<file path="src/rtl/mem_port_arbiter.sv">
// rtl/mem_port_arbiter.sv - two-requester arbiter for the memory_controller data port
// Define MEM_ARB_STARVE_EN to add the port 1 anti-starvation counter (wait_cnt / MAX_WAIT).
module mem_port_arbiter #(
  parameter int MAX_WAIT = 8
) (
  input  logic        clk,
  input  logic        reset,

  input  logic        m0_req,
  input  logic        m0_is_store,
  input  logic        m0_is_load,
  input  logic [2:0]  m0_wren,
  input  logic [31:0] m0_addr,
  input  logic [31:0] m0_wdata,
  output logic        m0_gnt,
  output logic        m0_rvalid,
  output logic [31:0] m0_rdata,

  input  logic        m1_req,
  input  logic        m1_is_store,
  input  logic        m1_is_load,
  input  logic [2:0]  m1_wren,
  input  logic [31:0] m1_addr,
  input  logic [31:0] m1_wdata,
  output logic        m1_gnt,
  output logic        m1_rvalid,
  output logic [31:0] m1_rdata,

  output logic        mc_is_store,
  output logic        mc_is_load,
  output logic [2:0]  mc_wren,
  output logic [31:0] mc_addr,
  output logic [31:0] mc_wdata,
  input  logic [31:0] mc_r_data
);

  if (MAX_WAIT < 1) begin : g_bad_max_wait
    $error("mem_port_arbiter: MAX_WAIT must be >= 1");
  end

  logic m0_eff;
  logic m1_eff;
  logic force_m1;
  logic load_gnt;
  logic rd_pend;
  logic rd_owner;

  // A request counts only with exactly one of is_store / is_load set.
  assign m0_eff = m0_req && (m0_is_store ^ m0_is_load);
  assign m1_eff = m1_req && (m1_is_store ^ m1_is_load);

`ifdef MEM_ARB_STARVE_EN
  localparam int CNT_W = $clog2(MAX_WAIT + 1);
  localparam logic [CNT_W-1:0] CNT_MAX = CNT_W'(MAX_WAIT);

  logic [CNT_W-1:0] wait_cnt;
  logic [CNT_W-1:0] wait_cnt_next;

  assign force_m1 = m1_eff && (wait_cnt == CNT_MAX);

  always_comb begin
    wait_cnt_next = wait_cnt;
    if (!m1_eff || m1_gnt) begin
      wait_cnt_next = '0;
    end else if (wait_cnt != CNT_MAX) begin
      wait_cnt_next = wait_cnt + CNT_W'(1);
    end
  end

  always_ff @(posedge clk or negedge reset) begin
    if (!reset) begin
      wait_cnt <= '0;
    end else begin
      wait_cnt <= wait_cnt_next;
    end
  end
`else
  assign force_m1 = 1'b0;
`endif

  assign m1_gnt = m1_eff && (!m0_eff || force_m1);
  assign m0_gnt = m0_eff && !force_m1;

  always_comb begin
    mc_is_store = 1'b0;
    mc_is_load  = 1'b0;
    mc_wren     = 3'b111;
    mc_addr     = '0;
    mc_wdata    = '0;
    if (m1_gnt) begin
      mc_is_store = m1_is_store;
      mc_is_load  = m1_is_load;
      mc_wren     = m1_wren;
      mc_addr     = m1_addr;
      mc_wdata    = m1_wdata;
    end else if (m0_gnt) begin
      mc_is_store = m0_is_store;
      mc_is_load  = m0_is_load;
      mc_wren     = m0_wren;
      mc_addr     = m0_addr;
      mc_wdata    = m0_wdata;
    end
  end

  assign load_gnt = (m0_gnt && m0_is_load) || (m1_gnt && m1_is_load);

  // The RAM answers one cycle later, so remember who asked; rewritten every cycle.
  always_ff @(posedge clk or negedge reset) begin
    if (!reset) begin
      rd_pend  <= 1'b0;
      rd_owner <= 1'b0;
    end else begin
      rd_pend <= load_gnt;
      if (load_gnt) begin
        rd_owner <= m1_gnt;
      end
    end
  end

  assign m0_rvalid = rd_pend && !rd_owner;
  assign m1_rvalid = rd_pend && rd_owner;
  assign m0_rdata  = m0_rvalid ? mc_r_data : '0;
  assign m1_rdata  = m1_rvalid ? mc_r_data : '0;

endmodule

</file>
<file path="config.mk">
export PLATFORM = asap7
export DESIGN_NAME = mem_port_arbiter
export DESIGN_NICKNAME = d
export VERILOG_FILES = /design/src/rtl/mem_port_arbiter.sv
export SDC_FILE = /design/constraint.sdc
export NUM_CORES = 1
export LEC_CHECK = 0
export BUFFER_PORTS_ARGS = -buffer_cell BUFx4_ASAP7_75t_R
export CAP_MARGIN = 25
export CORE_UTILIZATION = 40
export CORNER = WC
export CTS_CLUSTER_SIZE = 40
export DETAILED_ROUTE_END_ITERATION = 10
export HOLD_SLACK_MARGIN = 12.0
export PLACE_DENSITY = 0.95
export SLEW_MARGIN = 20
export SYNTH_ARGS = -nofsm -noshare
export SYNTH_HDL_FRONTEND = slang
export SYNTH_SLANG_ARGS = --single-unit
</file>
<file path="constraint.sdc">
# times in ps, capacitances in fF
create_clock -name clk -period 650 [get_ports clk]
set_input_delay 65 -clock clk [delete_from_list [all_inputs] [get_ports clk]]
set_output_delay 65 -clock clk [all_outputs]
set_load 3 [all_outputs]
</file>
<file path="asap7_excerpts/config.mk">
# From asap7/config.mk (excerpt)
# The design's config.mk overrides what is set with ?=.
export DONT_USE_CELLS          = *x1p*_ASAP7* *xp*_ASAP7*
export DONT_USE_CELLS          += SDF* ICG*
export IO_PLACER_H             ?= M4
export IO_PLACER_V             ?= M5
export MIN_ROUTING_LAYER       ?= M2
export MIN_CLK_ROUTING_LAYER   ?= M4
export MAX_ROUTING_LAYER       ?= M7
</file>
<file path="asap7_excerpts/tech.lef">
# From asap7/lef/asap7_tech_1x_201209.lef (excerpt)
LAYER M1
  TYPE ROUTING ;
  DIRECTION VERTICAL ;
  PITCH 0.036 ;
  WIDTH 0.018 ;
END M1
LAYER M2
  TYPE ROUTING ;
  DIRECTION HORIZONTAL ;
  WIDTH 0.018 ;
  PITCH 0.045 0.036 ;
END M2
LAYER M3
  TYPE ROUTING ;
  DIRECTION VERTICAL ;
  PITCH 0.036 ;
  WIDTH 0.018 ;
END M3
LAYER M4
  TYPE ROUTING ;
  DIRECTION HORIZONTAL ;
  PITCH 0.048 ;
  WIDTH 0.024 ;
END M4
LAYER M5
  TYPE ROUTING ;
  DIRECTION VERTICAL ;
  PITCH 0.048 ;
  WIDTH 0.024 ;
END M5
LAYER M6
  TYPE ROUTING ;
  DIRECTION HORIZONTAL ;
  PITCH 0.064 ;
  WIDTH 0.032 ;
END M6
LAYER M7
  TYPE ROUTING ;
  DIRECTION VERTICAL ;
  PITCH 0.064 ;
  WIDTH 0.032 ;
  TYPE ROUTING ;
  DIRECTION VERTICAL ;
END M7
# From asap7/lef/asap7sc7p5t_28_R_1x_220121a.lef (excerpt)
SITE asap7sc7p5t
  CLASS CORE ;
  SIZE 0.054 BY 0.270 ;
END asap7sc7p5t
</file>
<file path="asap7_excerpts/setRC.tcl">
# From asap7/setRC.tcl (excerpt)
# kohm/um and fF/um, for estimates until the routed wires are extracted.
set_layer_rc -layer M2 -resistance 4.62311E-02 -capacitance 1.84542E-01
set_layer_rc -layer M3 -resistance 3.63251E-02 -capacitance 1.53955E-01
set_layer_rc -layer M4 -resistance 2.03083E-02 -capacitance 1.89434E-01
set_layer_rc -layer M5 -resistance 1.93005E-02 -capacitance 1.71593E-01
set_layer_rc -layer M6 -resistance 1.18619E-02 -capacitance 1.76146E-01
set_layer_rc -layer M7 -resistance 1.25311E-02 -capacitance 1.47030E-01
set_wire_rc -signal -resistance 3.23151E-02 -capacitance 1.73323E-01
set_wire_rc -clock -resistance 5.13971E-02 -capacitance 1.44549E-01
</file>
<file path="asap7_excerpts/cells.lib">
/* Excerpt of the cell library that the flow read, with its values unchanged. It holds, for a
   selection of cell families, the type with the most instances after synthesis (run 1). It also
   covers part of the worst setup path after layout (run 1). Some of that path's arcs have their
   delay table, in full. Of an arc's conditions, only those that set its delay on the path are kept.
   Further tables are examples, with their first few index points only. All files have the units and
   conditions of the first. Everything else is left out. */
/* asap7/lib/NLDM/asap7sc7p5t_AO_RVT_SS_nldm_211120.lib.gz */
library (asap7sc7p5t_AO_RVT_SS_nldm_211120) {
  delay_model : table_lookup;
  capacitive_load_unit (1,ff);
  leakage_power_unit : "1pW";
  time_unit : "1ps";
  voltage_unit : "1V";
  input_threshold_pct_fall : 50;
  input_threshold_pct_rise : 50;
  nom_temperature : 100;
  nom_voltage : 0.63;
  output_threshold_pct_fall : 50;
  output_threshold_pct_rise : 50;
  slew_lower_threshold_pct_fall : 10;
  slew_lower_threshold_pct_rise : 10;
  slew_upper_threshold_pct_fall : 90;
  slew_upper_threshold_pct_rise : 90;
  operating_conditions (PVT_0P63V_100C) {
    process : 1;
    temperature : 100;
    voltage : 0.63;
  }
  lu_table_template (delay_template_7x7_x1) {
    variable_1 : input_net_transition;
    variable_2 : total_output_net_capacitance;
  }
  power_lut_template (power_template_7x7_x1) {
    variable_1 : input_transition_time;
    variable_2 : total_output_net_capacitance;
  }
  cell (AO31x2_ASAP7_75t_R) {
    area : 0.23328;
    leakage_power () {
      value : 2994.63;
    }
    pin (Y) {
      direction : output;
      function : "(A1 * A2 * A3) + (B)";
      timing () {
        related_pin : "B";
        timing_sense : positive_unate;
        timing_type : combinational;
        when : "(A1 * A2 * !A3)";
        cell_rise (delay_template_7x7_x1) {
          index_1 ("5, 10, 20, 40, 80, 160, 320");
          index_2 ("1.44, 2.88, 5.76, 11.52, 23.04, 46.08, 92.16");
          values ( \
            "32.569, 38.8215, 49.2631, 68.3032, 105.435, 179.319, 326.829", \
            "34.1176, 40.3156, 50.7801, 69.9132, 106.899, 180.758, 328.294", \
            "37.6238, 43.8042, 54.2497, 73.4291, 110.485, 184.381, 331.945", \
            "44.8212, 51.1757, 61.6108, 80.6663, 117.801, 191.673, 339.224", \
            "57.4569, 63.8249, 74.4954, 93.6704, 130.834, 204.677, 352.239", \
            "76.1887, 83.1524, 94.2046, 113.715, 151.101, 224.921, 372.472", \
            "104.089, 111.996, 124.052, 144.138, 181.321, 255.897, 403.229" \
          );
        }
      }
      internal_power () {
        related_pin : "B";
        when : "(!A1 * !A2 * !A3)";
        rise_power (power_template_7x7_x1) {
          index_1 ("5, 10");
          index_2 ("1.44, 2.88");
          values ( \
            "0.118147, 0.12408", \
            "0.112708, 0.118848" \
          );
        }
      }
    }
    pin (A1) {
      direction : input;
      capacitance : 1.02485;
      rise_capacitance : 1.01623;
      fall_capacitance : 1.02485;
    }
    pin (A2) {
      direction : input;
      capacitance : 0.952211;
      rise_capacitance : 0.952211;
      fall_capacitance : 0.949866;
    }
    pin (A3) {
      direction : input;
      capacitance : 0.942882;
      rise_capacitance : 0.942882;
      fall_capacitance : 0.938257;
    }
    pin (B) {
      direction : input;
      capacitance : 0.85922;
      rise_capacitance : 0.85922;
      fall_capacitance : 0.8588;
    }
  }
}
/* asap7/lib/NLDM/asap7sc7p5t_INVBUF_RVT_SS_nldm_220122.lib.gz */
library (asap7sc7p5t_INVBUF_RVT_SS_nldm_211120) {
  lu_table_template (delay_template_7x7_x1) {
    variable_1 : input_net_transition;
    variable_2 : total_output_net_capacitance;
  }
  cell (BUFx2_ASAP7_75t_R) {
    area : 0.0729;
    leakage_power () {
      value : 1885.9;
    }
    pin (Y) {
      direction : output;
      function : "A";
    }
    pin (A) {
      direction : input;
      capacitance : 0.5065;
      rise_capacitance : 0.5065;
      fall_capacitance : 0.506375;
    }
  }
  cell (BUFx3_ASAP7_75t_R) {
    area : 0.08748;
    pin (Y) {
      direction : output;
      function : "A";
      timing () {
        related_pin : "A";
        timing_sense : positive_unate;
        timing_type : combinational;
        cell_rise (delay_template_7x7_x1) {
          index_1 ("5, 10, 20, 40, 80, 160, 320");
          index_2 ("1.44, 2.88, 5.76, 11.52, 23.04, 46.08, 92.16");
          values ( \
            "21.6123, 25.3873, 32.0785, 44.7256, 69.5331, 118.873, 217.384", \
            "23.3848, 27.1437, 33.8478, 46.5008, 71.3093, 120.657, 219.173", \
            "27.1431, 30.8771, 37.5719, 50.2205, 75.0318, 124.384, 222.905", \
            "33.8486, 37.6256, 44.2903, 56.9299, 81.7746, 131.14, 229.669", \
            "43.5504, 47.4832, 54.324, 67.0602, 91.8163, 141.166, 239.709", \
            "57.0291, 61.3566, 68.4197, 81.1013, 105.991, 155.123, 253.688", \
            "75.1665, 80.082, 87.7301, 100.672, 125.284, 174.562, 273.628" \
          );
        }
      }
    }
    pin (A) {
      direction : input;
      capacitance : 0.587707;
      rise_capacitance : 0.587656;
      fall_capacitance : 0.587707;
    }
  }
  cell (INVx1_ASAP7_75t_R) {
    area : 0.04374;
    leakage_power () {
      value : 707.158;
    }
    pin (Y) {
      direction : output;
      function : "!A";
    }
    pin (A) {
      direction : input;
      capacitance : 0.578766;
      rise_capacitance : 0.578766;
      fall_capacitance : 0.578112;
    }
  }
}
/* asap7/lib/NLDM/asap7sc7p5t_SEQ_RVT_SS_nldm_220123.lib */
library (asap7sc7p5t_SEQ_RVT_SS_nldm_220123) {
  cell (DFFASRHQNx1_ASAP7_75t_R) {
    area : 0.37908;
    leakage_power () {
      value : 4004.39;
    }
    pin (QN) {
      direction : output;
      function : "IQN";
    }
    pin (CLK) {
      direction : input;
      capacitance : 0.433982;
      rise_capacitance : 0.433982;
      fall_capacitance : 0.433396;
    }
    pin (D) {
      direction : input;
      capacitance : 0.527811;
      rise_capacitance : 0.527811;
      fall_capacitance : 0.521693;
    }
    pin (RESETN) {
      direction : input;
      capacitance : 0.704025;
      rise_capacitance : 0.704025;
      fall_capacitance : 0.701066;
    }
    pin (SETN) {
      direction : input;
      capacitance : 1.02641;
      rise_capacitance : 1.02641;
      fall_capacitance : 1.0259;
    }
    ff (IQN,IQNN) {
      clear : "!SETN";
      clocked_on : "CLK";
      next_state : "!D";
      preset : "!RESETN";
    }
  }
}
/* asap7/lib/NLDM/asap7sc7p5t_SIMPLE_RVT_SS_nldm_211120.lib.gz */
library (asap7sc7p5t_SIMPLE_RVT_SS_nldm_211120) {
  lu_table_template (delay_template_7x7_x1) {
    variable_1 : input_net_transition;
    variable_2 : total_output_net_capacitance;
  }
  cell (AND3x1_ASAP7_75t_R) {
    area : 0.08748;
    leakage_power () {
      value : 1507.8;
    }
    pin (Y) {
      direction : output;
      function : "(A * B * C)";
      timing () {
        related_pin : "C";
        timing_sense : positive_unate;
        timing_type : combinational;
        cell_rise (delay_template_7x7_x1) {
          index_1 ("5, 10, 20, 40, 80, 160, 320");
          index_2 ("0.72, 1.44, 2.88, 5.76, 11.52, 23.04, 46.08");
          values ( \
            "34.1671, 40.0659, 50.325, 69.287, 106.292, 179.949, 327.05", \
            "35.3801, 41.2775, 51.5243, 70.4893, 107.495, 181.143, 328.236", \
            "37.4584, 43.3285, 53.571, 72.5493, 109.565, 183.218, 330.315", \
            "41.2338, 47.1267, 57.3482, 76.3289, 113.352, 187.009, 334.128", \
            "47.3412, 53.3992, 63.8947, 83.0765, 120.132, 193.68, 340.797", \
            "56.6691, 63.0106, 73.7099, 93.0475, 130.483, 204.179, 351.303", \
            "70.0145, 76.8904, 88.2058, 107.824, 145.312, 219.354, 366.719" \
          );
        }
      }
    }
    pin (A) {
      direction : input;
      capacitance : 0.548668;
      rise_capacitance : 0.547046;
      fall_capacitance : 0.548668;
    }
    pin (B) {
      direction : input;
      capacitance : 0.511133;
      rise_capacitance : 0.511133;
      fall_capacitance : 0.501984;
    }
    pin (C) {
      direction : input;
      capacitance : 0.510343;
      rise_capacitance : 0.510343;
      fall_capacitance : 0.499426;
    }
  }
}
</file>
# Use of the excerpt's cells after synthesis (run 1)
[synth_cell_usage]
columns = ["cell_type", "n", "area_um2"]
rows = [
  ["AND3x1", 106, 9.273],
  ["AO31x2", 64, 14.930],
  ["BUFx2", 27, 1.968],
  ["INVx1", 14, 0.612],
  ["DFFASRHQNx1", 2, 0.758],
  ["BUFx3", 2, 0.175],
  ["types not in the excerpt (14)", 60, 6.663],
  ["all cells", 275, 34.380],
]

# Cell delays on the worst setup path of the routed design (run 1)
# With extracted wires. A load is pins plus wire; the timer also models wire resistance, so a delay can differ from the table's value at that load.
[layout_launch]
path_type = "input -> output"
input_arrival_ps = 65.0
[layout_arcs]
columns = ["cell_type", "arc", "edge_in_out", "input_wire_delay_ps", "input_slew_ps", "load_fF", "cell_delay_ps", "out_arrival_ps"]
rows = [
  ["BUFx4", "A to Y", "fall to fall", 0.0, 0.1, 3.97, 40.1, 105.2],
  ["XOR2x2", "A to Y", "fall to rise", 0.5, 23.6, 2.63, 58.5, 164.1],
  ["BUFx3", "A to Y", "rise to rise", 0.2, 28.2, 42.63, 109.4, 273.7],
  ["AND3x1", "C to Y", "rise to rise", 21.5, 236.2, 1.24, 67.8, 362.9],
  ["AO31x2", "B to Y", "rise to rise", 0.1, 31.5, 0.62, 38.2, 401.2],
  ["BUFx4", "A to Y", "rise to rise", 0.0, 15.0, 3.26, 37.8, 439.0],
]
[layout_path_end]
arrival_ps = 439.4
required_ps = 585.0
path_slack_ps = 145.6

==> results.ini, run 1 <==
[layout]
diodes=0
seq_area_um2=0.758
nets=740
finalNonFillerCells=632
post-route-cell-area_um2=65.6
drive_above_1_share_pct=76.4
area_growth_pct=90.9
multi_input_area_um2=29.0
n_fill_cell=407

[critical_path]
cp_slowest_stage_delay_ps=109
slowest_stage=BUFx3
cp_common_cell=BUFx4
cp_num_buf_inv=3
crit_fanout=67
cp_top_family=buffers and inverters
cp.arrival_ps=439
end_kind=output port
start_kind=input pin
critical_path.cell_chain=BUFx4 > XOR2x2 > BUFx3 > AND3x1 > AO31x2 > BUFx4
path_class=input pin to output port
worstPathRequired_ps=585

[cts]
cts_max_level=1
clock_latency_ps=47
clk_pin_slew_ps=11
cts_tree=done
clock-sinks=2
cts_buffers=3
cts_buffer_depth=2
ctsResizeCount=0
cts_root_buffer=BUFx2

[flow_run]
maxCapViolations=0

[outcome]
outcome=finished clean

[sta]
period_minus_slack_ps=504
final_hold_viol_count=0
period_share_pct=77.6
rsz0062_at_grt=no
worst_slack_ps=146
clock_skew_ps=0
slew-limit-headroom_pct=26.2
finalSetupViolCount=0
maxSlewViolCount=0
tightest_slew_ps=236
max_freq_mhz=1980
fin_tns_setup_ps=0

[global_route]
grt_overflow=0
grt_pass1_wl_um=2170
grt_max_degree=71
grt_pass1_vias=4113
grt_usage_pct=13.7

[synth]
synth_comb_area_leader=compound AO/OA/AOI/OAI gates
yosysSeqAreaShare_pct=2.21
yosysTopAreaCell=AO31x2
synthAdderAreaFrac_pct=0
synth_top_area_share_pct=43.4
synth_xor_area_share_pct=1.40
syn_avg_cell_area_um2=0.125
synthCells=275
synth_area_leaders=AO31x2, AND3x1, AND2x2, BUFx2, BUFx12f
ys_types=20
yosys.area_share.simple_pct=37.4
ys_ff_latch=2
synth-compound-area-share_pct=45.6
syn_area_um2=34.4
yosysWarnings=1

[placement]
place_congestion=0.651
post-place-ws_ps=153
placed_area_um2=65.3
portBuffers=310
hpwl_um=1300
dpl.cell_count=628

[routing]
first_pass_iters=4
drc_errors=0
wl_per_cell_um=2.37
ant_nets=0
drt_iter0_drc=151
wirelength_um=1500
via_count=4156
m4_length_um=248
m3_length_um=650
wl_m2_um=444
viasPerCell=6.58

[die]
dieArea_um2=127
core.rowCount=34
die_w_um=11.3
die_h_um=11.3
start_util_pct=40.6
io_pins=311
core_um2=84.8

[power]
fin_total_pwr_uw=113
p_leak_nw=1080
vdd_drop_max_v=0.000600
pwr_density_cell_nw_per_um2=1710

[worst_hold_path]
min_path_type=input pin to async pin

routing by layer:
layer	global-route usage, %	part of all wire [%]
M2	25.1	30
M3	26.5	43
M4	9.27	17
M5	6.27	10
M6	0	0
M7	0	0
worst paths after layout:
check,startpoint,endpoint,slack [ps],cells after the start
min in group clk,m0_is_load,rd_pend,95,3
setup / recovery,m0_is_store,mc_addr[15],146,6
setup reg to reg,rd_owner,rd_owner,348,3
max in group asynchronous,reset,rd_pend,597,2
hold / removal,reset,rd_owner,38,2
hold reg to reg,rd_owner,rd_owner,215,3
where the power goes:
group / switching [mW] / internal [mW]
Clock: 0.00143 / 0.00358
Sequential: 0.000259 / 0.00273
Combinational: 0.0461 / 0.0573
what timing repair did:
item	4_1_cts	5_1_grt
hold endpoints to repair	0	2
hold buffers	0	1
setup buffers	0	0
final cells by class:
class                   instances  area share [%]
clock buffers                   3           0.333
multi-input cells             219            44.2
tie cells                       2           0.133
flip-flops and latches          2            1.16
inverters                      14           0.933
well taps                      68            3.02
repair buffers                324            50.2
synthesized netlist by cell type (all sizes together):
cell	number
NOR2	1
OA31	1
AND3	106
BUF	39
AND2	35
XNOR2	1
AOI21	3
INV	14
AO21	2
DFFASRHQN	2
TIEHI	1
AO31	64
AND4	2
OR3	1
NAND2	1
XOR2	2
metrics by stage:
stage	utilization, %	hold WS (ps)
after global placement	77.1	63.9
after detailed placement	77.1	64.1
final	77.4	37.6
after CTS	77.3	12.5
after floorplan	-	36.8
after global routing	77.4	34.6
cell usage in the layout (no fill, tap or decap):
cell,synthesis,final
AND2x2,35,35
AO21x1,2,2
AND3x1,106,106
OR3x1,1,1
BUFx4,0,310
DFFASRHQNx1,2,2
BUFx5,0,2
XOR2x2,2,2
XNOR2x2,1,1
INVx1,14,14
TIEHIx1,1,2
AOI21x1,3,3
NAND2x2,1,1
BUFx2,27,9
AO31x2,64,64
BUFx3,2,4
OA31x2,1,1
NOR2x1,1,1
AND4x1,2,2
BUFx6f,2,2
registers in the layout, indices dropped and copies added, names as in the netlist:
register	count
rd_owner	1
rd_pend	1
cells by family (layout without fill, tap and decap cells):
group | count (synthesis) | count (layout)
AOI/OAI and AO/OA | 70 | 70
xor gates and xnor gates | 3 | 3
buffers and inverters | 53 | 341
DFF | 2 | 2
other | 1 | 2
and+or+nand+nor | 146 | 146
(Power assumes the default switching activity.)
==> run 2: changes to the inputs <==
--- a/config.mk
+++ b/config.mk
@@ -7,12 +7,12 @@
 export LEC_CHECK = 0
 export BUFFER_PORTS_ARGS = -buffer_cell BUFx4_ASAP7_75t_R
 export CAP_MARGIN = 25
-export CORE_UTILIZATION = 40
+export CORE_UTILIZATION = 33
 export CORNER = WC
 export CTS_CLUSTER_SIZE = 40
 export DETAILED_ROUTE_END_ITERATION = 10
 export HOLD_SLACK_MARGIN = 12.0
-export PLACE_DENSITY = 0.95
+export PLACE_DENSITY = 0.86
 export SLEW_MARGIN = 20
 export SYNTH_ARGS = -nofsm -noshare
 export SYNTH_HDL_FRONTEND = slang
==> constraint.sdc (replaced) <==
# times in ps, capacitances in fF
create_clock -name clk -period 455 [get_ports clk]
set_input_delay 45.5 -clock clk [delete_from_list [all_inputs] [get_ports clk]]
set_output_delay 45.5 -clock clk [all_outputs]
set_load 3 [all_outputs]
==> run 2 against run 1 <==
Effect of this change:
- wire length fell by 1.5%
- sequential power up 42%
- global-route usage shrank 2.1 points
- critical path depth is the same
- register-to-register slack got worse by 190 ps
- core utilization decreased by 12 points
- count of clock-buffer cells in the layout unchanged
- non-clock buffer count rose by 5
- cell area is 0.80% higher
- largest power group unchanged
==> results.ini, run 2 (synthesis gave the netlist of run 1 again) <==
[cts]
cts_max_level=1
cts_root_buffer=BUFx2
cts_buffer_depth=2
cts_buffers=3
ctsResizeCount=0
clock-sinks=2
cts_tree=done
clk_pin_slew_ps=11
clock_latency_ps=48

[critical_path]
cp.arrival_ps=373
r2r_start=rd_owner
worstPathRequired_ps=410
start_kind=input pin
crit_path_start=m0_is_store
end_kind=output port
path_class=input pin to output port
crit_fanout=35

[sta]
fin_tns_setup_ps=0
finalSetupViolCount=0
period_share_pct=92.0
rsz0062_at_grt=no
worst_slack_ps=36.4
slew-limit-headroom_pct=44.6
tightest_slew_ps=177
whs_ps=17.0
final_hold_viol_count=0
max_freq_mhz=2390
maxSlewViolCount=0
period_minus_slack_ps=419
clock_skew_ps=0

[power]
pwr_density_cell_nw_per_um2=2430
p_leak_nw=1090
vdd_drop_max_v=0.000966
fin_total_pwr_uw=161

[global_route]
grt_pass1_vias=4187
grt_max_degree=36
grt_pass1_wl_um=2200
grt_usage_pct=11.5
grt_overflow=0

[die]
dieArea_um2=149
io_pins=311
core.rowCount=37
die_h_um=12.2
core_um2=101
start_util_pct=33.9
die_w_um=12.2

[layout]
final_common_cell=BUFx4
post-route-cell-area_um2=66.1
top_regs=rd_owner: 1 flops, rd_pend: 1 flops
final_cell_mix=BUFx4, AND3x1, AO31x2
multi_input_area_um2=29.0
diodes=0
drive_above_1_share_pct=76.6
n_fill_cell=537
seq_area_um2=0.758
finalNonFillerCells=643
nets=745
final_core_util_pct=65.2
area_growth_pct=92.4

[routing]
drc_errors=0
drt_iter0_drc=66
first_pass_iters=3
wirelength_um=1480
wl_per_cell_um=2.29
via_count=4168
ant_nets=0
viasPerCell=6.48

[placement]
dpl.cell_count=639
placed_area_um2=65.9
hpwl_um=1310
portBuffers=310
place_congestion=0.639
post-place-ws_ps=43.6

[outcome]
outcome=finished clean

[worst_hold_path]
min_path_type=input pin to async pin

[flow_run]
maxCapViolations=0

==> run 2: changes by cell type in the layout (fill, tap and decap cells not counted), sizes merged <==
cell	previous run	this run
BUF	327	332
==> run 2: repair_timing <==
item,4_1_cts,5_1_grt
hold buffers,1,0
setup buffers,0,0
hold endpoints to repair,2,0
endpoints found under the setup margin,0,0
==> run 2: metal layers <==
layer	part of all wire, %	up-vias	GRT usage [%]	routed length, µm
M1	-	1603	-	-
M2	31	2008	21.3	459
M3	40	387	20.5	588
M4	16	168	7.86	240
M5	13	2	7.85	186
M6	0	0	0	0
M7	0	-	0	0
==> run 2: final cells by class <==
type                    count  share of cell area [%]
tie cells                   2                   0.132
flip-flops and latches      2                    1.15
inverters                  14                   0.926
well taps                  74                    3.26
clock buffers               3                   0.331
multi-input cells         219                    43.9
repair buffers            329                    50.3
==> run 2: worst paths after layout <==
kind,to,slack (ps),depth (start not counted)
min in group clk,rd_pend,75,3
max reg2reg,rd_owner,153,3
min reg2reg,rd_owner,211,3
max,mc_addr[21],36,6
min,rd_pend,17,2
max in group asynchronous,rd_owner,422,2
==> run 2: where the power goes <==
| part | internal [mW] | switching, mW |
|---|---|---|
| Clock | 0.00512 | 0.00227 |
| Sequential | 0.00390 | 0.000343 |
| Combinational | 0.0822 | 0.0658 |
| Total | 0.0912 | 0.0684 |
==> run 2: critical path: stages <==
cell and delay (ps):
BUFx4 40, XOR2x2 63, BUFx3 74, AND3x1 57, AO31x2 39, BUFx4 38
==> run 3: changes to the inputs <==
--- a/config.mk
+++ b/config.mk
@@ -7,6 +7,7 @@
 export LEC_CHECK = 0
 export BUFFER_PORTS_ARGS = -buffer_cell BUFx4_ASAP7_75t_R
 export CAP_MARGIN = 25
+export CORE_ASPECT_RATIO = 1.75
 export CORE_UTILIZATION = 33
 export CORNER = WC
 export CTS_CLUSTER_SIZE = 40
==> constraint.sdc (replaced) <==
# times in ps, capacitances in fF
create_clock -name clk -period 455 [get_ports clk]
set_input_delay 91 -clock clk [delete_from_list [all_inputs] [get_ports clk]]
set_output_delay 91 -clock clk [all_outputs]
set_load 3 [all_outputs]
==> run 3 against run 2 <==
Effect of this change:
- core utilization increased by 5.2 points
- clock power increased by 52%
- maximum frequency decreased by 7.9%
- global-route usage increased by 0.61 points
- sequential power about the same
- hold slack improved by 7.8 ps
- cell area increased by 8.0%
- critical endpoint is now mc_addr[23]
==> results.ini, run 3 (synthesis gave the netlist of run 1 again) <==
[outcome]
outcome=finished clean

[die]
dieArea_um2=151
start_util_pct=33.9
die_h_um=15.5
io_pins=311
die_w_um=9.72
core.rowCount=49
core_um2=101

[cts]
clock_latency_ps=61
clk_pin_slew_ps=14
cts_max_level=1
cts_root_buffer=BUFx4
cts_tree=done
clock-sinks=2
cts_buffers=3
cts_buffer_depth=2

[power]
vdd_drop_max_v=0.000964
p_leak_nw=1200
pwr_density_cell_nw_per_um2=2530

[critical_path]
worstPathRequired_ps=364
r2r-end=rd_owner
rrSetupSlack_ps=176
path_class=input pin to output port
cp.arrival_ps=363
start_kind=input pin
crit_fanout=5
worst-r2r-cell-count=3
end_kind=output port
r2r_start=rd_owner

[sta]
slew-limit-headroom_pct=56.5
rsz0062_at_grt=yes
clock_skew_ps=0
period_minus_slack_ps=454
worst_slack_ps=0.514
fin_tns_setup_ps=0
max_freq_mhz=2200
final_hold_viol_count=0
maxSlewViolCount=0
finalSetupViolCount=0
tightest_slew_ps=139
period_share_pct=99.9

[global_route]
m4_usage_pct=6.14
grt-busiest-layer=M3
m3_usage_pct=24.1
grt_pass1_wl_um=2350
grt_pass1_vias=4362
grt_overflow=0
grt_max_degree=36
grt_usage_pct=12.1
use_m2_pct=22.1

[flow_run]
maxCapViolations=0

[placement]
portBuffers=310
hpwl_um=1330
place_congestion=0.614
post-place-ws_ps=-19.4

[layout]
n_fill_cell=503
area_growth_pct=108
final_common_cell=BUFx4
top_regs=rd_owner: 1 flops, rd_pend: 1 flops
diodes=0
seq_area_um2=0.758
multi_input_area_um2=29.0
nets=766
drive_above_1_share_pct=77.5
final_cell_mix=BUFx4, AND3x1, AO31x2
final_core_util_pct=70.4

[routing]
wirelength_um=1560
first_pass_iters=4
drc_errors=0
viasPerCell=6.24
via_count=4290
ant_nets=0
drt_iter0_drc=72
wl_per_cell_um=2.26

[worst_hold_path]
min_path_type=input pin to async pin

==> run 3: cell count changes in the layout (fill, tap and decap cells not counted), sizes merged <==
cell,before,now
BUF,332,353
==> run 3: layer usage <==
| metal | vias to the layer above | routed length [µm] |
|---|---|---|
| M6 | 0 | 0 |
| M7 | - | 0 |
| M3 | 424 | 708 |
| M4 | 166 | 192 |
| M2 | 2055 | 487 |
| M5 | 0 | 169 |
| M1 | 1645 | - |
==> run 3: worst max-delay path, cell delays in order <==
cell,delay (ps)
BUFx12f,20
XOR2x2,71
BUFx6f,43
BUFx6f,30
AND3x1,38
AO31x2,40
BUFx6f,27
==> run 3: repair_timing <==
| item | in CTS | in global routing |
|---|---|---|
| pin swaps | 1 | 12 |
| gates resized for setup | 36 | 21 |
| hold buffers | 0 | 0 |
| setup buffers | 3 | 0 |
| hold endpoints to repair | 0 | 0 |
| setup endpoints to repair | 64 | 50 |
| cloned | 5 | 0 |
==> run 3: area by class of cell <==
cell class	count	area share [%]
Timing Repair Buffer	350	52.9
Multi-Input combinational cell	219	40.6
Inverter	14	0.857
Clock buffer	3	0.429
Tap cell	98	4.00
Tie cell	2	0.122
Sequential cell	2	1.06
==> run 3: per-stage QoR <==
| stage | std cells | power (mW) | instance area [µm²] | hold WS [ps] |
|---|---|---|---|---|
| CTS | 688 | 0.178 | 70.5 | 24.6 |
| floorplan | 276 | 0.0867 | 34.4 | 62.8 |
| global placement | 677 | 0.158 | 68.6 | 90.1 |
| global route | 688 | 0.186 | 71.4 | 24.1 |
| finish | 688 | 0.180 | 71.4 | 24.7 |
| detailed placement | 677 | 0.160 | 68.6 | 90.3 |
==> run 3: how the worst max path moves through the flow <==
| stage | from | endpoint | slack [ps] | cells past startpoint |
|---|---|---|---|---|
| 2_1_floorplan | m0_is_load | mc_addr[10] | 64 | 5 |
| 3_3_place_gp | m0_is_load | mc_addr[14] | -14 | 6 |
| 3_5_place_dp | m0_is_load | mc_wdata[23] | -19 | 6 |
| 4_1_cts | m0_is_load | mc_wdata[2] | 0.2 | 7 |
| 5_1_grt | m0_is_store | mc_wdata[2] | -6 | 7 |
| 6_report | m0_is_store | mc_addr[23] | 0.5 | 7 |
==> run 3: power breakdown <==
| group | switching (mW) | internal (mW) |
|---|---|---|
| logic | 0.0698 | 0.0941 |
| registers | 0.000357 | 0.00389 |
| clock network | 0.00206 | 0.00914 |
| total | 0.0722 | 0.107 |
